[src/rtl/shift_reg_univ.sv]
// Universal shift register: hold, shift right/left, parallel load, with a
// frame counter that pulses FRAME every FRAME_LEN shifts.
//
// Ports:
//   C      clock, all state changes on the rising edge
//   CLR    synchronous active-high reset
//   EN     clock enable (0 freezes state, FRAME forced low)
//   MODE   00 hold, 01 shift right, 10 shift left, 11 parallel load
//   SIR    serial in for right shift (enters Q[WIDTH-1])
//   SIL    serial in for left shift (enters Q[0])
//   PI     parallel load data
//   Q      register contents
//   SOR    right-shift serial out, Q[0]
//   SOL    left-shift serial out, Q[WIDTH-1]
//   CNT    shifts completed in the current frame
//   BUSY   a frame is partially shifted
//   FRAME  one-cycle pulse after the frame-completing shift
module shift_reg_univ #(
    parameter int WIDTH     = 8,
    parameter int FRAME_LEN = 8,
    localparam int CW       = $clog2(FRAME_LEN + 1)
) (
    input  logic             C,
    input  logic             CLR,
    input  logic             EN,
    input  logic [1:0]       MODE,
    input  logic             SIR,
    input  logic             SIL,
    input  logic [WIDTH-1:0] PI,
    output logic [WIDTH-1:0] Q,
    output logic             SOR,
    output logic             SOL,
    output logic [CW-1:0]    CNT,
    output logic             BUSY,
    output logic             FRAME
);

    typedef enum logic {
        IDLE,
        SHIFTING
    } state_t;

    localparam logic          DIR_R = 1'b0;
    localparam logic          DIR_L = 1'b1;
    localparam logic [CW-1:0] FL    = CW'(FRAME_LEN);

    state_t           state, state_n;
    logic             dir, dir_n;
    logic [WIDTH-1:0] q_n;
    logic [CW-1:0]    cnt_n;
    logic             frame_n;

    logic             is_shift;
    logic             shift_dir;
    logic [CW-1:0]    n;
    logic [CW-1:0]    n1;

    always_ff @(posedge C) begin
        if (CLR) begin
            Q     <= '0;
            CNT   <= '0;
            FRAME <= 1'b0;
            state <= IDLE;
            dir   <= DIR_R;
        end else begin
            Q     <= q_n;
            CNT   <= cnt_n;
            FRAME <= frame_n;
            state <= state_n;
            dir   <= dir_n;
        end
    end

    always_comb begin
        q_n       = Q;
        cnt_n     = CNT;
        frame_n   = 1'b0;
        state_n   = state;
        dir_n     = dir;
        is_shift  = (MODE == 2'b01) || (MODE == 2'b10);
        shift_dir = (MODE == 2'b10) ? DIR_L : DIR_R;
        // Reversing direction mid-frame restarts the count, so this
        // shift becomes shift 1 of a fresh frame.
        if ((state == SHIFTING) && (shift_dir != dir)) begin
            n = '0;
        end else begin
            n = CNT;
        end
        n1 = n + CW'(1);

        if (EN) begin
            unique case (MODE)
                2'b00: begin
                end
                2'b01: begin
                    q_n   = {SIR, Q[WIDTH-1:1]};
                    dir_n = DIR_R;
                end
                2'b10: begin
                    q_n   = {Q[WIDTH-2:0], SIL};
                    dir_n = DIR_L;
                end
                2'b11: begin
                    q_n     = PI;
                    cnt_n   = '0;
                    state_n = IDLE;
                end
            endcase

            if (is_shift) begin
                if (n1 == FL) begin
                    cnt_n   = '0;
                    state_n = IDLE;
                    frame_n = 1'b1;
                end else begin
                    cnt_n   = n1;
                    state_n = SHIFTING;
                end
            end
        end
    end

    assign SOR  = Q[0];
    assign SOL  = Q[WIDTH-1];
    assign BUSY = (state == SHIFTING);

endmodule

[config.mk]
export PLATFORM = ihp-sg13g2
export DESIGN_NAME = shift_reg_univ
export DESIGN_NICKNAME = d
export VERILOG_FILES = /design/src/rtl/shift_reg_univ.sv
export SDC_FILE = /design/constraint.sdc
export NUM_CORES = 1
export LEC_CHECK = 0
export BUFFER_PORTS_ARGS = -buffer_cell sg13g2_buf_2
export CORE_AREA = 35 35 98 101
export CTS_CLUSTER_DIAMETER = 60
export DETAILED_ROUTE_END_ITERATION = 16
export DIE_AREA = 0 0 133 136
export PLACE_DENSITY = 0.7
export SYNTH_ARGS = -nofsm -noshare
export SYNTH_HDL_FRONTEND = slang
export SYNTH_SLANG_ARGS = --single-unit
[constraint.sdc]
create_clock -name C -period 1.6 [get_ports C]
set_input_delay 0.08 -clock C [delete_from_list [all_inputs] [get_ports C]]
set_output_delay 0.08 -clock C [all_outputs]
set_load 0.01 [all_outputs]
==> impl_metrics.tcl, run 1 <==
set metrics [dict create \
    first_iter_violations 45 \
    p_seq_share_pct 67.3 \
    r2r_setup_slack_ps 650 \
    setup_viol 0 \
    critPathLaunch "BUSY" \
    powerDensity_nw_per_um2 385 \
    die_x_microns 133 \
    relSlewSlack_pct 89.5 \
    metal4_length_microns 59 \
    nets 181 \
    share_comb_of_total_power_pct 14.2 \
    finalCritPeriodShare_pct 59.4 \
    r2r_start "BUSY" \
    vias_per_cell 5.65 \
    wl_metal3_mm 1.69 \
    place.gp.congestion 0.509 \
    wirelength_mm 4.15 \
    drt-metal2-wl_mm 2.40 \
    vias 933 \
    cts_tree "done" \
    critPathKind "reg2reg" \
    clock_latency_ps 180 \
    netlist.area_leader.share_pct 42.5 \
    tns_ps 0 \
    drv_fanout 0 \
    crit_required_ps 1670 \
    ir_drop_mv 2.61 \
    yosysTopAreaCell "dfrbpq_1" \
    cts_made_buffers 5 \
    p_sw_uw 164 \
    grt_pass1_wl_mm 6.09 \
    regToRegEndpoint "CNT[2]" \
    swShare_pct 20.2 \
    hold_violations 0 \
    grtUsageTotal_pct 3.14 \
    p_leak_uw 0.115 \
    drt-wirelength-per-cell_microns 25.1 \
    ctsHtreeMaxLevel 2 \
    syn_to_final_growth_pct 21.6 \
    rsz0062_at_grt "no" \
    syn_inst 117 \
    worstPathArrival_ps 1020 \
    cp_max_fo 6 \
    r2r_cells 5 \
    drive_gt1_share_pct 23.6 \
    drc 0 \
    diodes 0 \
    yosys_warnings 1 \
    clockBufferDepth 2 \
    rows 16 \
    numPortBuffers 30 \
    cts-hold-fix-buffers 0 \
    die_h_microns 136 \
    tightest_slew_ps 263 \
    grt_pass1_vias 882 \
    cts_setup_buffers 0 \
    hold_path_class "in2reg" \
    initial_core_util_pct 45.5 \
    cp-start-kind "flop" \
    min_period_ps 951 \
    final_cell_mix "35 x buf_2, 15 x dfrbpq_1, 15 x tiehi, 13 x nand2_1, 13 x inv_1" \
    syn_area_sq_um 1730 \
    place_ws_ps 567 \
    cts_sinks 15 \
    final_cell_area_sq_um 2100 \
    critical_path.endpoint_type "flop" \
    cellInternalPower_uw 647 \
    synth-seq-cells 15 \
    grt.overflow.total 0 \
    placed_area_sq_um 2050 \
    hpwl_mm 3.40 \
    synth_cell_types 26 \
    endpoint "CNT[2]" \
    fmax_mhz 1050 \
    antenna_found_initial 0 \
    outcome "complete, no violations" \
    worst_clock_skew_ps 3.33 \
    cts-root-buf "buf_2" \
    grt_max_degree 9 \
    drtPass1Iterations 4 \
    cts_resized 0 \
    p_clk_share_pct 18.5 \
    ys_seq_area_share_pct 42.5 \
    synth.avg_cell_area_sq_um 14.8 \
    final_common_cell "buf_2" \
    maxCapViolCount 0 \
    synthTopCellsByArea "dfrbpq_1 42%, a221oi_1 8.4%, nand2b_1 5.8%" \
    io_pins 31 \
    die-area_sq_um 18100 \
    antenna_left 0 \
    worst_slack_ps 649 \
    slew_viol_final 0 \
    n_tap_cell 0 \
    cts.clk_slew.worst_paths_ps 50 \
    coreArea_sq_um 3800 \
]
flip-flops by register name (all words and copies together), names as in the netlist:
signal,cells
Q,8
CNT,4
BUSY,1
FRAME,1
dir,1
area by class of cell:
type,instances,area (sq um)
timing repair buffer,38,330
multi-input combinational,79,815
inverter,12,65.3
tie,15,109
sequential,15,735
clock inverter,1,5.44
fill,220,1700
clock buffer,5,45.4
cell families (layout without fill, tap and decap cells):
logic type,count (synthesis),after routing,synth area share [%]
other,1,15,0.419
AO/OA/AOI/OAI,29,29,18.9
XOR/XNOR,3,3,2.52
flip-flops,15,15,42.5
buffers and inverters,22,56,10.1
AND/OR/NAND/NOR,46,46,24.6
multiplexers,1,1,1.05
worst max-delay path, stage by stage (launching register included):
cell and delay [ps]:
dfrbpq_1 250, nand2b_1 80, mux2_1 130, and2_2 120, a221oi_1 140, nand2b_1 100
how the worst min path moves through the flow:
stage / slack (ps) / cells past startpoint / to / from
detailed placement: 270 / 2 / CNT[1] / CLR
global route: 70 / 2 / CNT[1] / CLR
global placement: 270 / 2 / CNT[1] / CLR
finish: 80 / 2 / CNT[1] / CLR
CTS: 60 / 2 / CNT[1] / CLR
floorplan: 140 / 1 / Q[1] / CLR
power by group through the flow:
stage	Combinational (uW)	Sequential, uW	Clock (uW)
floorplan	72.2	553	0
global placement	114	552	0
detailed placement	116	553	0
CTS	116	546	155
global route	128	548	166
finish	115	545	150
cell usage after synthesis:
cell / n
nand2b_1: 11
nor3_1: 3
buf_1: 6
a221oi_1: 10
nor3_2: 1
nor2b_1: 1
a22oi_1: 1
and2_2: 1
buf_2: 2
nor2b_2: 1
o21ai_1: 11
nor2_1: 1
nand3_1: 9
nand2_1: 13
buf_8: 2
tiehi: 1
mux2_1: 1
xnor2_1: 1
a21o_1: 2
inv_1: 12
nand3b_1: 3
dfrbpq_1: 15
a21oi_1: 5
xor2_1: 2
or4_1: 1
nand2b_2: 1
metrics by stage:
stage	total power, uW	utilization, %	cells	hold slack, ps
after detailed placement	669	54.0	159	266
after CTS	816	55.3	165	63.0
after floorplan	625	-	131	136
final	811	55.3	165	75.1
after global routing	842	55.3	165	66.1
after global placement	666	54.0	159	275
per-layer routing:
layer,GRT usage [%],up-vias,part of all wire [%]
Metal5,0,-,0
Metal4,0,0,1.4
Metal3,4.67,26,41
Metal2,8.32,410,58
Metal1,-,497,-
No activity file was read; power rests on OpenSTA's default activity.
==> run 2, diff against run 1 <==
--- a/config.mk
+++ b/config.mk
@@ -5,12 +5,12 @@
 export SDC_FILE = /design/constraint.sdc
 export NUM_CORES = 1
 export LEC_CHECK = 0
+export ABC_AREA = 1
 export BUFFER_PORTS_ARGS = -buffer_cell sg13g2_buf_2
 export CORE_AREA = 35 35 98 101
 export CTS_CLUSTER_DIAMETER = 60
 export DETAILED_ROUTE_END_ITERATION = 16
 export DIE_AREA = 0 0 133 136
-export PLACE_DENSITY = 0.7
 export SYNTH_ARGS = -nofsm -noshare
 export SYNTH_HDL_FRONTEND = slang
 export SYNTH_SLANG_ARGS = --single-unit
==> constraint.sdc (replaced) <==
create_clock -name C -period 0.8 [get_ports C]
set_input_delay 0.04 -clock C [delete_from_list [all_inputs] [get_ports C]]
set_output_delay 0.04 -clock C [all_outputs]
set_load 0.01 [all_outputs]
==> run 2 against run 1 <==
  * The flow now finishes with violations (setup timing)
  * Non-clock buffer count is 9 higher
  * Critical path depth increased by 3
  * Core utilization is 2.1 points lower
  * Worst setup slack lost 710 ps
  * Sequential power rose by 98%
  * Global-route usage shrank 0.25 points
  * Area after synthesis is 17% lower
  * Largest cell class is now registers
  * Highest routed layer unchanged
==> impl_metrics.tcl, run 2 <==
set metrics [dict create \
    outcome "finished with violations" \
    violations "setup timing" \
    final_common_cell "buf_2" \
    yosys_most_used_dff "dfrbpq_1" \
    cts-root-buf "buf_2" \
    reg.largest.list "Q: 8 flops, CNT: 4 flops" \
    die_x_microns 133 \
    grt_pass1_wl_mm 5.52 \
    cts_made_buffers 5 \
    hpwl_mm 3.03 \
    whs_path_depth 2 \
    rows 16 \
    clock_latency_ps 190 \
    vias_per_cell 5.35 \
    placed_area_sq_um 1920 \
    ys_seq_area_share_pct 51.2 \
    io_pins 31 \
    hold_violations 0 \
    cts.clk_slew.worst_paths_ps 50 \
    setup_viol 6 \
    critPathKind "reg2reg" \
    worst_clock_skew_ps 12.4 \
    fmax_mhz 1160 \
    maxCapViolCount 0 \
    critical_path.endpoint_type "flop" \
    worstPathArrival_ps 930 \
    place.gp.congestion 0.513 \
    fill_cells 248 \
    wirelength_mm 3.77 \
    first_iter_violations 62 \
    grtUsageTotal_pct 2.88 \
    final_cell_mix "39 x buf_2, 20 x a21oi_1, 15 x tiehi, 14 x dfrbpq_1, 11 x o21ai_1" \
    rsz0062_at_grt "yes" \
    utilization_pct 53.2 \
    synth_common_cells "22 x a21oi_1, 15 x dfrbpq_1, 12 x nand2_1" \
    cp-start-kind "flop" \
    syn_to_final_growth_pct 41.0 \
    min_period_ps 863 \
    yosys_warnings 1 \
    stdcell_count 159 \
    synth.avg_cell_area_sq_um 14.9 \
    top_register "Q" \
    antenna_found_initial 0 \
    cp_max_fo 4 \
    slew_viol_final 0 \
    synth-seq-cells 15 \
    regToRegEndpoint "CNT[2]" \
    largest_reg_flops 8 \
    grt_max_degree 9 \
    ctsHtreeMaxLevel 2 \
    relSlewSlack_pct 92.1 \
    nets 175 \
    tightest_slew_ps 199 \
    cts_sinks 15 \
    die_h_microns 136 \
    drv_fanout 0 \
    drc 0 \
    grt_pass1_vias 869 \
    synthTopCellsByArea "dfrbpq_1 51%, a21oi_1 14%, o21ai_1 7.0%" \
    yosysTopAreaCell "dfrbpq_1" \
    p_leak_uw 0.115 \
    drtPass1Iterations 4 \
    crit_required_ps 870 \
    die-area_sq_um 18100 \
    placed_cells 150 \
    place_ws_ps -72.9 \
    vias 850 \
    grt.overflow.total 0 \
    n_tap_cell 0 \
    powerDensity_nw_per_um2 788 \
    hold_path_class "in2reg" \
    r2r_start "dir" \
    worstHoldStart "CLR" \
    initial_core_util_pct 37.7 \
    clockBufferDepth 2 \
    cts_tree "done" \
    r2r_setup_slack_ps -60 \
    worst_slack_ps -62.8 \
    numPortBuffers 30 \
    netlist.area_leader.share_pct 51.2 \
    ir_drop_mv 4.75 \
    synth.most_common_cell "a21oi_1" \
    final_cell_area_sq_um 2020 \
    hold_end "CNT[0]" \
    antenna_left 0 \
    syn_area_sq_um 1440 \
    r2r_cells 8 \
    synth_cell_types 17 \
    syn_inst 96 \
    coreArea_sq_um 3800 \
    drive_gt1_share_pct 33.3 \
    finalCritPeriodShare_pct 108 \
    drt-wirelength-per-cell_microns 23.7 \
    diodes 0 \
]
-- run 2: changes by cell type in the layout (fill, tap and decap cells not counted), sizes merged, moves of 3 or more --
cell,change
a21oi,+17
a221oi,-10
a22oi,+7
buf,+9
inv,-3
nand2b,-12
nand3,-3
nand3b,-3
-- run 2: kinds of logic (layout without fill, tap and decap cells) --
family                    Yosys count  in the layout  share of synthesized area, %
AOI/OAI and AO/OA                  41             41                          26.9
and+or+nand+nor                    25             25                          14.3
DFF                                15             15                          51.2
buffers and inverters              13             62                          6.07
other                               1             15                         0.506
xor gates and xnor gates            1              1                          1.01
-- run 2: worst max path at each step --
stage	start	slack, ps	end	cells after the start
finish	dir	-60	CNT[2]	8
floorplan	dir	20	BUSY	5
global route	dir	-130	CNT[2]	8
detailed placement	dir	-70	CNT[2]	6
global placement	dir	-50	BUSY	6
CTS	dir	-30	BUSY	5
-- run 2: where the power goes --
| part | internal [uW] | total, uW | switching, uW |
|---|---|---|---|
| combinational | 94.1 | 208 | 114 |
| clock | 127 | 302 | 175 |
| sequential | 1060 | 1080 | 23.5 |
| total | 1280 | 1590 | 313 |
-- run 2: per-stage QoR --
| step | hold WS (ps) | power [uW] | TNS (ps) |
|---|---|---|---|
| floorplan | 92.7 | 1190 | 0 |
| global placement | 203 | 1300 | -333 |
| detailed placement | 202 | 1300 | -319 |
| CTS | 9.52 | 1600 | -110 |
| global route | 3.97 | 1660 | -625 |
| finish | 19.0 | 1590 | -279 |
-- run 2: repair_timing --
item | in CTS | in global routing
pin swaps | 3 | 8
endpoints found under the hold margin | 0 | 0
setup endpoints to repair | 5 | 6
hold buffers | 0 | 0
setup buffers | 3 | 3
gates resized for setup | 7 | 4
-- run 2: cell type report --
type | count | area (sq um) | area share, %
clock buffer | 5 | 45.4 | 2.24
tie | 15 | 109 | 5.38
sequential | 15 | 737 | 36.4
inverter | 9 | 58.1 | 2.87
clock inverter | 1 | 5.44 | 0.269
timing repair buffer | 47 | 434 | 21.4
multi-input combinational | 67 | 635 | 31.4
-- run 2: routing by layer --
metal | GRT usage, % | routed length [microns]
Metal2 | 7.56 | 2090
Metal3 | 4.36 | 1570
Metal4 | 0 | 113
Metal5 | 0 | 0
-- run 2: worst max-delay path, stage by stage (launching register included) --
cell,delay [ps]
dfrbpq_2,200
inv_2,30
nand2_2,30
nand3_1,160
buf_2,140
nand2_2,30
nand2_1,50
nand3_1,50
a21oi_1,70
